==> src/rtl/wb_scheduler_pkg.sv <==
// wb_sched_pkg: unit encoding, reservation entry type and latency decode shared by the scheduler.
package wb_sched_pkg;
    typedef enum logic [1:0] {ALU = 2'd0, MEM = 2'd1, FPU = 2'd2, DIV = 2'd3} unit_e;

    typedef struct packed {
        logic       valid;
        logic [4:0] rd;
        unit_e      unit;
    } wb_entry_t;

    function automatic int unit_latency(input logic [3:0] du, input int alu_lat, input int mem_lat,
                                        input int fpu_lat, input int div_lat);
        return du == 4'b0001 ? alu_lat : du == 4'b0010 ? mem_lat :
               du == 4'b0100 ? fpu_lat : du == 4'b1000 ? div_lat : 0;
    endfunction

    function automatic unit_e unit_code(input logic [3:0] du);
        return du[3] ? DIV : du[2] ? FPU : du[1] ? MEM : ALU;
    endfunction
endpackage

==> src/rtl/wb_scheduler_if.sv <==
// wb_scheduler_if: dispatch candidate, issue handshake and writeback-owner signals.
interface wb_scheduler_if;
    logic       in_valid;
    logic       in_ready;
    logic [3:0] dispatch_unit;
    logic       reg_write;
    logic       fpu_reg_write;
    logic [4:0] rd;
    logic [4:0] rs1;
    logic [4:0] rs2;
    logic [4:0] rs3;
    logic [2:0] rs_used;
    logic [2:0] rs_fpu;
    logic       issue;
    logic       illegal;
    logic       wb_int_valid;
    logic [4:0] wb_int_rd;
    logic [1:0] wb_int_unit;
    logic       wb_fp_valid;
    logic [4:0] wb_fp_rd;
    logic [1:0] wb_fp_unit;
    logic       div_busy;

    modport master (
        output in_valid, dispatch_unit, reg_write, fpu_reg_write, rd, rs1, rs2, rs3, rs_used, rs_fpu,
        input  in_ready, issue, illegal, wb_int_valid, wb_int_rd, wb_int_unit,
               wb_fp_valid, wb_fp_rd, wb_fp_unit, div_busy
    );

    modport slave (
        input  in_valid, dispatch_unit, reg_write, fpu_reg_write, rd, rs1, rs2, rs3, rs_used, rs_fpu,
        output in_ready, issue, illegal, wb_int_valid, wb_int_rd, wb_int_unit,
               wb_fp_valid, wb_fp_rd, wb_fp_unit, div_busy
    );
endinterface

==> src/rtl/wb_reservation_ring.sv <==
// wb_reservation_ring: shifting writeback reservation window for one register-file port,
// with slot-occupied, source-match and destination-match queries.
module wb_reservation_ring
    import wb_sched_pkg::*;
#(
    parameter int DEPTH   = 8,
    parameter bit EXCL_X0 = 1'b0,
    parameter int IW      = $clog2(DEPTH + 1)
) (
    input  logic            clk,
    input  logic            rst_n,
    input  logic            ins_en,
    input  logic [IW-1:0]   ins_idx,
    input  wb_entry_t       ins_entry,
    input  logic [IW-1:0]   lat_idx,
    output logic            occupied,
    input  logic [2:0]      src_en,
    input  logic [2:0][4:0] src_rd,
    output logic            src_hit,
    input  logic            dst_en,
    input  logic [4:0]      dst_rd,
    output logic            dst_hit,
    output wb_entry_t       head
);
    wb_entry_t win_q [0:DEPTH];
    wb_entry_t win_d [0:DEPTH];

    // x0 on the integer port holds a slot but never creates a hazard
    function automatic logic hit(input wb_entry_t e, input logic [4:0] r);
        return e.valid && e.rd == r && !(EXCL_X0 && r == 5'd0);
    endfunction

    always_comb begin
        for (int j = 0; j < DEPTH; j++) win_d[j] = win_q[j+1];
        win_d[DEPTH] = '0;
        if (ins_en) win_d[ins_idx] = ins_entry;
    end

    always_ff @(posedge clk or negedge rst_n) begin
        if (!rst_n) win_q <= '{default: '0};
        else        win_q <= win_d;
    end

    always_comb begin
        src_hit = 1'b0;
        dst_hit = 1'b0;
        for (int j = 0; j <= DEPTH; j++) begin
            for (int k = 0; k < 3; k++)
                src_hit = src_hit | (j > 0 && src_en[k] && hit(win_q[j], src_rd[k]));
            dst_hit = dst_hit | (dst_en && IW'(j) >= lat_idx && hit(win_q[j], dst_rd));
        end
    end

    assign occupied = win_q[lat_idx].valid;
    assign head     = win_q[0];
endmodule

==> src/rtl/wb_scheduler.sv <==
// wb_scheduler: issue-stage gate checking unit, writeback-port, RAW and WAW availability,
// and publishing the owner of each writeback port every cycle.
module wb_scheduler
    import wb_sched_pkg::*;
#(
    parameter int ALU_LAT = 1,
    parameter int MEM_LAT = 2,
    parameter int FPU_LAT = 3,
    parameter int DIV_LAT = 8
) (
    input logic           clk,
    input logic           rst_n,
    wb_scheduler_if.slave bus
);
    localparam int IW = $clog2(DIV_LAT + 1);

    logic [3:0]      du;
    logic            has_unit, wr_any, malformed, ready, fire;
    logic [IW-1:0]   lat_idx, ins_idx;
    logic            int_occ, fp_occ, int_src_hit, fp_src_hit, int_dst_hit, fp_dst_hit;
    wb_entry_t       ins_entry, int_head, fp_head;
    logic [2:0][4:0] src_rd;
    logic [IW-1:0]   div_cnt_q, div_cnt_d;

    assign du        = bus.dispatch_unit;
    assign has_unit  = du != 4'b0;
    assign wr_any    = bus.reg_write | bus.fpu_reg_write;
    assign malformed = (has_unit && !$onehot(du)) || (bus.reg_write && bus.fpu_reg_write) ||
                       (wr_any && !has_unit);
    assign lat_idx   = IW'(unit_latency(du, ALU_LAT, MEM_LAT, FPU_LAT, DIV_LAT));
    assign ins_idx   = lat_idx - IW'(1);
    assign ins_entry = '{valid: 1'b1, rd: bus.rd, unit: unit_code(du)};
    assign src_rd    = {bus.rs3, bus.rs2, bus.rs1};

    assign ready = !malformed && !(bus.reg_write && int_occ) && !(bus.fpu_reg_write && fp_occ) &&
                   !(du[3] && div_cnt_q != '0) && !int_src_hit && !fp_src_hit &&
                   !int_dst_hit && !fp_dst_hit;
    assign fire  = bus.in_valid && ready;

    wb_reservation_ring #(.DEPTH(DIV_LAT), .EXCL_X0(1'b1)) u_int_ring (
        .clk      (clk),
        .rst_n    (rst_n),
        .ins_en   (fire && bus.reg_write && has_unit),
        .ins_idx  (ins_idx),
        .ins_entry(ins_entry),
        .lat_idx  (lat_idx),
        .occupied (int_occ),
        .src_en   (bus.rs_used & ~bus.rs_fpu),
        .src_rd   (src_rd),
        .src_hit  (int_src_hit),
        .dst_en   (bus.reg_write && has_unit),
        .dst_rd   (bus.rd),
        .dst_hit  (int_dst_hit),
        .head     (int_head)
    );

    wb_reservation_ring #(.DEPTH(DIV_LAT), .EXCL_X0(1'b0)) u_fp_ring (
        .clk      (clk),
        .rst_n    (rst_n),
        .ins_en   (fire && bus.fpu_reg_write && has_unit),
        .ins_idx  (ins_idx),
        .ins_entry(ins_entry),
        .lat_idx  (lat_idx),
        .occupied (fp_occ),
        .src_en   (bus.rs_used & bus.rs_fpu),
        .src_rd   (src_rd),
        .src_hit  (fp_src_hit),
        .dst_en   (bus.fpu_reg_write && has_unit),
        .dst_rd   (bus.rd),
        .dst_hit  (fp_dst_hit),
        .head     (fp_head)
    );

    // Divider is non-pipelined: the counter spans the whole DIV initiation interval
    always_comb begin
        div_cnt_d = div_cnt_q != '0 ? div_cnt_q - IW'(1) : div_cnt_q;
        if (fire && du[3]) div_cnt_d = IW'(DIV_LAT - 1);
    end

    always_ff @(posedge clk or negedge rst_n) begin
        if (!rst_n) div_cnt_q <= '0;
        else        div_cnt_q <= div_cnt_d;
    end

    assign bus.in_ready     = ready;
    assign bus.issue        = fire;
    assign bus.illegal      = bus.in_valid && malformed;
    assign bus.div_busy     = div_cnt_q != '0;
    assign bus.wb_int_valid = int_head.valid;
    assign bus.wb_int_rd    = int_head.rd;
    assign bus.wb_int_unit  = int_head.unit;
    assign bus.wb_fp_valid  = fp_head.valid;
    assign bus.wb_fp_rd     = fp_head.rd;
    assign bus.wb_fp_unit   = fp_head.unit;
endmodule

==> src/flat_wrapper.sv <==
// flat-port wrapper written by rule: the top's interface ports become plain ports
module wb_scheduler_flat import wb_sched_pkg::*;
#(
    parameter int ALU_LAT = 1,
    parameter int MEM_LAT = 2,
    parameter int FPU_LAT = 3,
    parameter int DIV_LAT = 8
)
  (clk, rst_n, bus_in_valid, bus_dispatch_unit, bus_reg_write, bus_fpu_reg_write, bus_rd, bus_rs1, bus_rs2, bus_rs3, bus_rs_used, bus_rs_fpu, bus_in_ready, bus_issue, bus_illegal, bus_wb_int_valid, bus_wb_int_rd, bus_wb_int_unit, bus_wb_fp_valid, bus_wb_fp_rd, bus_wb_fp_unit, bus_div_busy);
  wb_scheduler_if bus_i ();
  input logic clk;
  input logic rst_n;
  input wire logic [$bits(bus_i.in_valid)-1:0] bus_in_valid;
  input wire logic [$bits(bus_i.dispatch_unit)-1:0] bus_dispatch_unit;
  input wire logic [$bits(bus_i.reg_write)-1:0] bus_reg_write;
  input wire logic [$bits(bus_i.fpu_reg_write)-1:0] bus_fpu_reg_write;
  input wire logic [$bits(bus_i.rd)-1:0] bus_rd;
  input wire logic [$bits(bus_i.rs1)-1:0] bus_rs1;
  input wire logic [$bits(bus_i.rs2)-1:0] bus_rs2;
  input wire logic [$bits(bus_i.rs3)-1:0] bus_rs3;
  input wire logic [$bits(bus_i.rs_used)-1:0] bus_rs_used;
  input wire logic [$bits(bus_i.rs_fpu)-1:0] bus_rs_fpu;
  output wire logic [$bits(bus_i.in_ready)-1:0] bus_in_ready;
  output wire logic [$bits(bus_i.issue)-1:0] bus_issue;
  output wire logic [$bits(bus_i.illegal)-1:0] bus_illegal;
  output wire logic [$bits(bus_i.wb_int_valid)-1:0] bus_wb_int_valid;
  output wire logic [$bits(bus_i.wb_int_rd)-1:0] bus_wb_int_rd;
  output wire logic [$bits(bus_i.wb_int_unit)-1:0] bus_wb_int_unit;
  output wire logic [$bits(bus_i.wb_fp_valid)-1:0] bus_wb_fp_valid;
  output wire logic [$bits(bus_i.wb_fp_rd)-1:0] bus_wb_fp_rd;
  output wire logic [$bits(bus_i.wb_fp_unit)-1:0] bus_wb_fp_unit;
  output wire logic [$bits(bus_i.div_busy)-1:0] bus_div_busy;
  assign bus_i.in_valid = bus_in_valid;
  assign bus_i.dispatch_unit = bus_dispatch_unit;
  assign bus_i.reg_write = bus_reg_write;
  assign bus_i.fpu_reg_write = bus_fpu_reg_write;
  assign bus_i.rd = bus_rd;
  assign bus_i.rs1 = bus_rs1;
  assign bus_i.rs2 = bus_rs2;
  assign bus_i.rs3 = bus_rs3;
  assign bus_i.rs_used = bus_rs_used;
  assign bus_i.rs_fpu = bus_rs_fpu;
  assign bus_in_ready = bus_i.in_ready;
  assign bus_issue = bus_i.issue;
  assign bus_illegal = bus_i.illegal;
  assign bus_wb_int_valid = bus_i.wb_int_valid;
  assign bus_wb_int_rd = bus_i.wb_int_rd;
  assign bus_wb_int_unit = bus_i.wb_int_unit;
  assign bus_wb_fp_valid = bus_i.wb_fp_valid;
  assign bus_wb_fp_rd = bus_i.wb_fp_rd;
  assign bus_wb_fp_unit = bus_i.wb_fp_unit;
  assign bus_div_busy = bus_i.div_busy;
  wb_scheduler #(.ALU_LAT(ALU_LAT), .MEM_LAT(MEM_LAT), .FPU_LAT(FPU_LAT), .DIV_LAT(DIV_LAT)) u_core (.clk(clk), .rst_n(rst_n), .bus(bus_i));
endmodule
==> config.mk <==
export PLATFORM = ihp-sg13g2
export DESIGN_NAME = wb_scheduler_flat
export DESIGN_NICKNAME = d
export VERILOG_FILES = /design/src/rtl/wb_scheduler_pkg.sv /design/src/rtl/wb_scheduler_if.sv /design/src/rtl/wb_reservation_ring.sv /design/src/rtl/wb_scheduler.sv /design/src/flat_wrapper.sv
export SDC_FILE = /design/constraint.sdc
export NUM_CORES = 1
export LEC_CHECK = 0
export ABC_AREA = 1
export BUFFER_PORTS_ARGS = -buffer_cell sg13g2_buf_2
export CAP_MARGIN = 20
export CORE_ASPECT_RATIO = 1.4
export CORE_UTILIZATION = 30
export DETAILED_ROUTE_END_ITERATION = 10
export PLACE_DENSITY_LB_ADDON = 0.25
export SETUP_SLACK_MARGIN = 0.05
export SYNTH_ARGS = -nofsm -noshare
export SYNTH_HDL_FRONTEND = slang
export SYNTH_HIERARCHICAL = 1
export SYNTH_SLANG_ARGS = --single-unit
==> constraint.sdc <==
create_clock -name clk -period 7.9 [get_ports clk]
set_input_delay 0.79 -clock clk [delete_from_list [all_inputs] [get_ports clk]]
set_output_delay 0.79 -clock clk [all_outputs]
set_load 0.01 [all_outputs]
==> run metrics, run 1 <==
largest net degree at the start of global routing 17; num rows 83; vias in the first global route roughly 11000; synth top area cells dfrbpq_1, nand2_1, xor2_1; sequential share of the synthesized area 33.87%; CP max FO 8; commonest non-fill, non-tap cell in the layout nand2_1; Metal2 Use GR 23.08%; RSZ-0062 raised after global routing no; CP peak stage delay between 200 and 300 ps; H-tree levels 5; CTS max path bufs 3; DR vias/cell 6.538; Metal4 Track Usage GR 1.083%; GR Util Metal3 11.42%; Wirelength per Cell 34.79 µm; Worst VDD drop around 4.1 mV; crit start category input port; GPL Wtd Cong 0.5104; Initial Utilization 30.31%; Post-Route WL 59.00 mm; clock sink count 148; Ports 55; most frequent cells in the layout nand2_1, nor2_1, o21ai_1, dfrbpq_1, inv_1; Core Area 0.07063 mm²; final setup violation count 0; Die ar. 0.09156 mm²; first-pass GRT wire length 86.07 mm; area grow syn2layout 6.720%; max-fanout violation count 1; nets@finish 1721; fmax 254.3 MHz; CTS tree done; Hold Slack approximately 270 ps; syn avg cell area 13.49 µm²; Post-Syn Instances 1587; Fin. Hold Viols 0; total number of vias 11090; Port Buffer Count 54; CTS buffer count a little under 50; CTS clk-pin slew, worst paths 20 ps; grt ovf 0; Worst-Margin Slew 498.2 ps; die height 351.1 µm; critical setup path kind input port to flip-flop; slowest cell on the critical path nand3b_1; antenna-violating nets left 0; Post-route DRC 0; DIE WIDTH about 260 µm; setup_tns 0 ps; post-synth top area share 33.87%; PD cells about 110 mW/mm²; filler instances roughly 4800; post-DP HPWL 47.13 mm; distinct cell type count after synthesis 37; nature of the critical path endpoint flip-flop; antenna cells 0; Skew-Pair Late Insertion Delay slightly below 300 ps; Mapped Area 0.02141 mm²; hold_buf cts 0; outcome complete, but fails checks; Leakage 3083 nW; Detailed Routing Iterations Pass 1 5; final core occ 32.35%; Pins Over Slew Limit 0; Setup Buffers After CTS 0; WP data required 8060 ps; Worst Path Arrival 4090 ps; Hold Crit Class flip-flop to flip-flop; Ys Warns 6; failing checks max-fanout violations; clk_skew approximately 5.3 ps; Yosys reg bits between 100 and 150; Resize count post-CTS 0; max_cap viols 0; Synth area leader dfrbpq_1; Final period util between 40% and 50%; initial antenna violation count 0; total track usage between 8 and 9%; final critical-path required period around 4000 ps; Iter 0 DRT Violations 923; CTS root buffer buf_16; GRT busiest layer Metal2; n_taps 0; share of cells above drive strength 1 11.03%; Slew HR 80.13%
worst max-delay path, delay by kind of cell:
kind                   cells  cell delay (ps)
buffers and inverters      8             1140
AO/OA/AOI/OAI              4              280
AND/OR/NAND/NOR           18             1880
worst paths after layout:
check,startpoint,end,slack [ps],depth (start not counted)
min,u_core/u_fp_ring/win_q[49],u_core/u_fp_ring/win_q[57],270,2
max reg2reg,u_core/u_fp_ring/win_q[4],u_core/u_int_ring/win_q[27],4910,22
min reg2reg,u_core/u_fp_ring/win_q[49],u_core/u_fp_ring/win_q[57],270,2
max in group asynchronous,rst_n,u_core/div_cnt_q[1],5910,6
min in group asynchronous,rst_n,u_core/u_int_ring/win_q[28],920,2
max,bus_dispatch_unit[3],u_core/u_int_ring/win_q[27],3970,30
flip-flops by register name, summed over array words and instances, names as in the netlist:
signal                   flops
u_core/u_int_ring/win_q     64
u_core/u_fp_ring/win_q      64
u_core/u_fp_ring/head        8
u_core/div_cnt_q             4
u_core/u_int_ring/head       8
per-stage QoR:
step	area (µm²)	instances	worst slack, ps	power [mW]
finish	22850	1696	3967	2.434
global route	22850	1696	3645	2.499
CTS	22850	1696	3997	2.442
detailed placement	20560	1635	3694	1.211
global placement	20560	1635	3787	1.208
floorplan	21520	1602	4793	1.162
synth_stat cells, drive strengths merged:
library cell / number
nand3: 64
xnor2: 72
nand3b: 1
nor3: 81
dfrbpq: 148
nor2: 197
inv: 157
nand2b: 11
nand4: 20
a21oi: 65
o21ai: 174
buf: 136
and3: 1
a22oi: 19
and2: 3
tiehi: 1
tielo: 1
and4: 1
nor4: 11
nor2b: 18
a221oi: 2
xor2: 118
nand2: 286
cell type report:
| type | count | area, µm² | area share [%] |
|---|---|---|---|
| timing repair buffer | 169 | 1325 | 5.797 |
| sequential | 148 | 7250 | 31.73 |
| clock inverter | 12 | 65.32 | 0.2859 |
| clock buffer | 49 | 2223 | 9.728 |
| multi-input combinational | 1144 | 10900 | 47.69 |
| inverter | 157 | 967.1 | 4.233 |
| tie | 17 | 123.4 | 0.5400 |
routing by layer:
| metal | wire length (µm) | vias to the layer above |
|---|---|---|
| Metal1 | - | 5360 |
| Metal2 | 31530 | 5224 |
| Metal3 | 22200 | 497 |
| Metal4 | 5217 | 8 |
| Metal5 | 54 | - |
report_power, final:
group,total [mW],internal (mW),switching [mW]
Clock,1.23,0.902,0.324
Sequential,1.04,1.03,0.00654
Combinational,0.167,0.0551,0.111
kinds of logic after synthesis:
| group | count (synthesis) | share of synthesized area, % |
|---|---|---|
| other cells | 2 | 0.06780 |
| simple gates | 694 | 26.73 |
| xor+xnor | 190 | 12.88 |
| compound gates | 260 | 11.28 |
| buf+inv | 293 | 15.18 |
| flops | 148 | 33.87 |
Power figures use the tool's default switching activity.
==> run 2, diff against run 1 <==
Settings changed: ABC_AREA 1 to 0.
Clock period 7.9 ns to 3.5 ns, I/O delays scaled along.
==> run 2 against run 1 <==
  * The run still ends with max-fanout violations unresolved
  * Die area decreased by 4.3%
  * Register-to-register slack lost 4300 ps
  * Sequential share of layout area increased by 1.6 points
  * Non-clock buffer count increased by 11
  * Hold slack improved by 5.0 ps
  * Cell area down 4.9%
  * Utilization fell by 0.076 points
  * Combinational power grew 130%
  * Critical path depth shrank 12
  * Sequential power up 130%
  * Critical endpoint is now u_core/u_int_ring/head[0]
  * Largest power group unchanged
==> run metrics, run 2 <==
Setup Buffers After CTS 0; Worst Path Arrival between 3000 and 4000 ps; CTS max path bufs 3; Storage cell area just over 0.007 mm²; Hold Crit Class flip-flop to flip-flop; crit start category input port; filler instances 4333; Crit path top cell by count nor3_1; WP data required roughly 3700 ps; Mapped Area a little over 0.02 mm²; final setup violation count 0; Synth area leader dfrbpq_1; initial antenna violation count 0; combinational share of power 6.9%; number of buffers and inverters on the critical path 3; grt ovf 0; most frequent cell after synthesis xor2_1; Hold Slack 274.2 ps; total track usage under 10%; CTS clk-pin slew, worst paths ~20 ps; hold_buf cts 0; Area after DPL between 0.015 and 0.02 mm²; critical setup path kind input port to flip-flop; Reg2Reg Setup Slack 590 ps; Crit path depth 18; post-DP HPWL approximately 38 mm; Core Area 0.06731 mm²; Net Sw Frac a little under a fifth; Post-Syn Instances roughly 1100; CP peak stage delay about 390 ps; nature of the critical path endpoint flip-flop; Initial Utilization 30.26%; CP max FO 8; final critical-path required period a little over 3000 ps; num rows 81; Critical R2R Launch u_core/u_int_ring/win_q[59]; CTS buffer count 49; Ports 55; Worst-Margin Slew 486.5 ps; Compound-Gate Fraction of Synth Area 1.942%; post-synth top area share 35.60%; first-pass GRT wire length 70.25 mm; Crit. Startpoint bus_dispatch_unit[2]; PD cells 254.4 mW/mm²; Detailed Routing Iterations Pass 1 4; most frequent cells in the layout xor2_1, dfrbpq_1, mux2_1, xnor2_1, buf_1; distinct cell type count after synthesis 35; Metal4 WL post-DR between 3 and 4 mm; Final period util 87.75%; syn avg cell area 18.18 µm²; Skew-Pair Late Insertion Delay 300 ps; Port Buffer Count 54; failing checks max-fanout violations; proportion of synthesized area in mux cells 12.15%; RSZ-0062 raised after global routing no; Leakage 2990 nW; Fin. Hold Viols 0; synth top area cells dfrbpq_1, xor2_1, mux2_1; vias in the first global route 8223; H-tree levels 5; cells along the critical path buf_2 -> xnor2_1 -> nor3_1 -> buf_4 -> nand2_1 -> nand3_1 -> o21ai_1 -> nor2_1 -> o21ai_1 -> or4_1 -> a221oi_1 -> nand4_1 -> nor3_1 -> nor2b_1 -> nand2b_2 -> nor3_1 -> buf_1 -> mux2_1; Multi-input gate area 0.01038 mm²; Post-synth top cells xor2_1, dfrbpq_1, mux2_1, xnor2_1, buf_2; largest registers u_core/u_fp_ring/win_q (64), u_core/u_int_ring/win_q (64); max-fanout violation count 1; n_taps 0; DR WL Metal3 roughly 17 mm; family with the most delay on the worst path simple AND/OR/NAND/NOR gates; main combinational cell family by area after synthesis XOR/XNOR gates; Main synth FF type dfrbpq_1; die height ~340 µm; DIE WIDTH 255.2 µm; share of cells above drive strength 1 13.58%; commonest non-fill, non-tap cell in the layout xor2_1; Ys Warns 6; Clock power frac between 50% and 60%; CTS tree done; Resize count post-CTS 0; Die ar. between 0.08 and 0.09 mm²; Power, Total 5.528 mW; antenna-violating nets left 0; slowest cell on the critical path nor3_1; Wirelength per Cell 41.08 µm; antenna cells 0; nets@finish approximately 1200; FF-to-FF End u_core/u_int_ring/head[0]; post-synthesis simple-gate area fraction between 10% and 20%; switching power 1.003 mW; Slew HR 80.60%; clock sink count 148; Setup crit end u_core/u_int_ring/head[0]; clk_skew 9.365 ps; Worst VDD drop 3.939 mV; setup_tns 0 ps; Post-route DRC 0; Pint 4.522 mW; top routing layer in use Metal5; outcome complete, but fails checks; cell area after layout 0.02172 mm²; Yosys reg bits around 150; Pins Over Slew Limit 0; Iter 0 DRT Violations 606; share of power burned in registers 42.4%; largest net degree at the start of global routing 17; fmax 325.6 MHz; wl on Metal2 28.90 mm; xor/xnor cell area share of the yosys netlist 23.81%; max_cap viols 0; DR vias/cell 6.924; sequential share of the synthesized area 35.60%; Post-Route WL 48.72 mm; area grow syn2layout 6.673%; total number of vias 8212; GPL Wtd Cong 0.4565; worst reg2reg path depth 16; CTS root buffer buf_16
[run 2: tightest hold or removal path, cell delays in order, from the launching register on]
cell and delay (ps):
dfrbpq_1 180, inv_1 30, a21oi_1 30
[run 2: stage by stage]
step,instances,worst slack (ps),util (%)
after floorplan,1127,734.8,-
after global placement,1125,101.0,28.87
after detailed placement,1125,90.24,28.87
after CTS,1186,414.3,32.27
after global routing,1186,202.1,32.27
final,1186,428.6,32.27
[run 2: how the worst min path moves through the flow]
stage / from / endpoint / slack, ps / cells past startpoint
5_1_grt: bus_in_valid / u_core/div_cnt_q[0] / 260 / 3
6_report: u_core/div_cnt_q[3] / u_core/div_cnt_q[3] / 270 / 2
2_1_floorplan: u_core/div_cnt_q[3] / u_core/div_cnt_q[3] / 250 / 2
4_1_cts: bus_in_valid / u_core/div_cnt_q[1] / 230 / 3
3_5_place_dp: u_core/div_cnt_q[3] / u_core/div_cnt_q[3] / 270 / 2
3_3_place_gp: u_core/div_cnt_q[3] / u_core/div_cnt_q[3] / 270 / 2
[run 2: cell type report]
| type | instances | share of cell area [%] |
|---|---|---|
| clock buffers | 49 | 10.23 |
| flip-flops and latches | 148 | 33.38 |
| clock inverters | 12 | 0.3007 |
| repair buffers | 180 | 7.534 |
| tie cells | 9 | 0.3007 |
| inverters | 19 | 0.4761 |
| multi-input cells | 769 | 47.78 |
[run 2: power by group through the flow]
stage               clock, mW  combinational [mW]  sequential (mW)
finish                   2.80               0.383             2.35
global route             2.90               0.419             2.35
CTS                      2.81               0.381             2.35
detailed placement          0               0.380             2.36
global placement            0               0.376             2.36
floorplan                   0               0.301             2.35
[run 2: per-layer routing]
layer | global-route usage, % | up-vias
Metal1 | - | 3929
Metal2 | 21.59 | 3971
Metal5 | 0 | -
Metal4 | 0.4686 | 2
Metal3 | 9.015 | 310
[run 2: cell families after synthesis]
family,after synthesis
xor gates and xnor gates,334
and+or+nand+nor,262
buffers and inverters,201
DFF,148
muxes,132
AOI/OAI and AO/OA,41
other,2
==> run 3, diff against run 2 <==
Clock period 3.5 ns to 2.9 ns, I/O delays scaled along.
==> run 3 against run 2 <==
  * The run still ends with max-fanout violations unresolved
  * Worst setup slack lost 250 ps
  * Die area did not move
  * Sequential share of layout area is 1.1 points lower
  * Sequential power is 20% higher
  * Critical path type is now flip-flop to flip-flop
  * Critical endpoint is now u_core/u_int_ring/head[6]
  * Highest routed layer unchanged
==> run metrics, run 3 (synthesized netlist as in run 2, its figures left out) <==
initial antenna violation count 0; Clock power frac 50.3%; CP peak stage delay 310 ps; CP max FO 8; largest registers u_core/u_fp_ring/win_q (64), u_core/u_int_ring/win_q (64); antenna cells 0; num rows 81; Pint 5.487 mW; hold_buf cts 0; CTS root buffer buf_16; Post-Route WL 48.77 mm; WP data required 3080 ps; Area after DPL 0.02022 mm²; wl on Metal2 28.63 mm; placed insts 1157; total number of vias 8321; Ports 55; Pins Over Slew Limit 0; Post-route DRC 0; cells along the critical path xor2_1 -> nor4_1 -> nand3_1 -> nand4_1 -> o21ai_1 -> nand4_1 -> buf_4 -> or4_1 -> a221oi_1 -> nand4_1 -> buf_2 -> nor3_2 -> nor2b_2 -> nand2b_2 -> nor3_1 -> buf_4 -> mux2_1; CTS tree done; Final period util 93.75%; PD cells 296.4 mW/mm²; Iter 0 DRT Violations 615; CTS clk-pin slew, worst paths 20 ps; commonest non-fill, non-tap cell in the layout xor2_1; outcome complete, but fails checks; Leakage roughly 3000 nW; RSZ-0062 raised after global routing no; nature of the critical path endpoint flip-flop; largest net degree at the start of global routing 17; Core Area 0.06731 mm²; Slew HR 78.18%; switching power ~1.2 mW; antenna-violating nets left 0; CTS buffer count a little under 50; Net Sw Frac 17.92%; Wirelength per Cell 40.01 µm; Detailed Routing Iterations Pass 1 5; slowest cell on the critical path dfrbpq_1; most frequent cells in the layout xor2_1, dfrbpq_1, mux2_1, xnor2_1, buf_1; grt ovf 0; final critical-path required period 2719 ps; max-fanout violation count 1; DR WL Metal3 17.36 mm; Port Buffer Count between 50 and 60; H-tree levels 5; fmax 367.8 MHz; first-pass GRT wire length ~71 mm; total track usage 7.406%; Skew-Pair Late Insertion Delay 300 ps; Worst VDD drop between 5 and 6 mV; clk_skew between 15 and 20 ps; die height between 300 and 400 µm; final setup violation count 0; family with the most delay on the worst path simple AND/OR/NAND/NOR gates; CTS max path bufs 3; crit start category flip-flop; Worst-Margin Slew 547.1 ps; nets@finish 1244; post-DP HPWL 38.21 mm; Metal4 WL post-DR 2.774 mm; critical setup path kind flip-flop to flip-flop; failing checks max-fanout violations; max_cap viols 0; n_taps 0; clock sink count 148; DR vias/cell 6.826; Hold Slack 214.0 ps; DIE WIDTH 255.2 µm; vias in the first global route 8430; cell area after layout 0.02257 mm²; filler instances 4297; Hold Crit Class input port to flip-flop; share of cells above drive strength 1 17.72%; number of buffers and inverters on the critical path 3; area grow syn2layout 10.81%; setup_tns 0 ps; Die ar. 0.08761 mm²; Worst Path Arrival a little under 3000 ps; share of power burned in registers 42.3%; non-filler cells, final 1219; Crit path top cell by count nand4_1; GPL Wtd Cong 0.4754; Fin. Hold Viols 0; Initial Utilization a little under a third; combinational share of power roughly 7.4%
run 3: cell types whose count changed in the layout (fill, tap and decap cells not counted), sizes merged:
cell / previous run / this run
buf: 229 / 262
run 3: tightest hold or removal path: cells and delay by family:
family | cells | cell delay (ps)
buffers and inverters | 1 | 80
AND/OR/NAND/NOR | 1 | 50
AO/OA/AOI/OAI | 1 | 50
run 3: what timing repair did:
| item | in CTS | in global routing |
|---|---|---|
| setup buffers | 0 | 1 |
| resized for setup | 0 | 20 |
| hold endpoints to repair | 0 | 0 |
| endpoints found under the setup margin | 0 | 125 |
run 3: layout make-up:
class	instances	area [µm²]	area share [%]
multi-input combinational	769	10400	46.08
sequential	148	7279	32.26
timing repair buffer	213	2431	10.77
clock buffer	49	2223	9.850
inverter	19	103.4	0.4583
clock inverter	12	65.32	0.2895
tie	9	65.32	0.2895
run 3: layer usage:
layer,vias up,GRT usage [%],share of wire (%)
Metal1,3989,-,-
Metal2,4037,20.88,59
Metal3,293,9.461,36
Metal4,2,0.5673,5.7
Metal5,-,0,0.0062
run 3: path summary, 6_finish.rpt:
check | slack, ps | from | cells after the start | end
setup reg to reg | 180 | u_core/u_fp_ring/win_q[21] | 17 | u_core/u_int_ring/head[6]
hold / removal | 210 | bus_in_valid | 3 | u_core/div_cnt_q[0]
hold reg to reg | 280 | u_core/div_cnt_q[3] | 2 | u_core/div_cnt_q[3]
max in group asynchronous | 1800 | rst_n | 4 | u_core/div_cnt_q[0]
min in group asynchronous | 460 | rst_n | 2 | u_core/u_int_ring/win_q[30]
setup / recovery | 180 | u_core/u_fp_ring/win_q[21] | 17 | u_core/u_int_ring/head[6]
run 3: power groups by stage:
stage	Combinational [mW]	Clock [mW]	Sequential, mW
after global routing	0.536	3.49	2.83
after CTS	0.490	3.39	2.83
after global placement	0.484	0	2.85
final	0.493	3.36	2.83
after floorplan	0.363	0	2.84
after detailed placement	0.488	0	2.85
run 3: stage by stage:
| stage | total power, mW | worst slack [ps] | util [%] |
|---|---|---|---|
| CTS | 6.709 | 107.7 | 33.44 |
| floorplan | 3.201 | 194.8 | - |
| detailed placement | 3.339 | -162.6 | 30.04 |
| global placement | 3.335 | -192.6 | 30.04 |
| finish | 6.689 | 181.2 | 33.52 |
| global route | 6.860 | 31.11 | 33.52 |
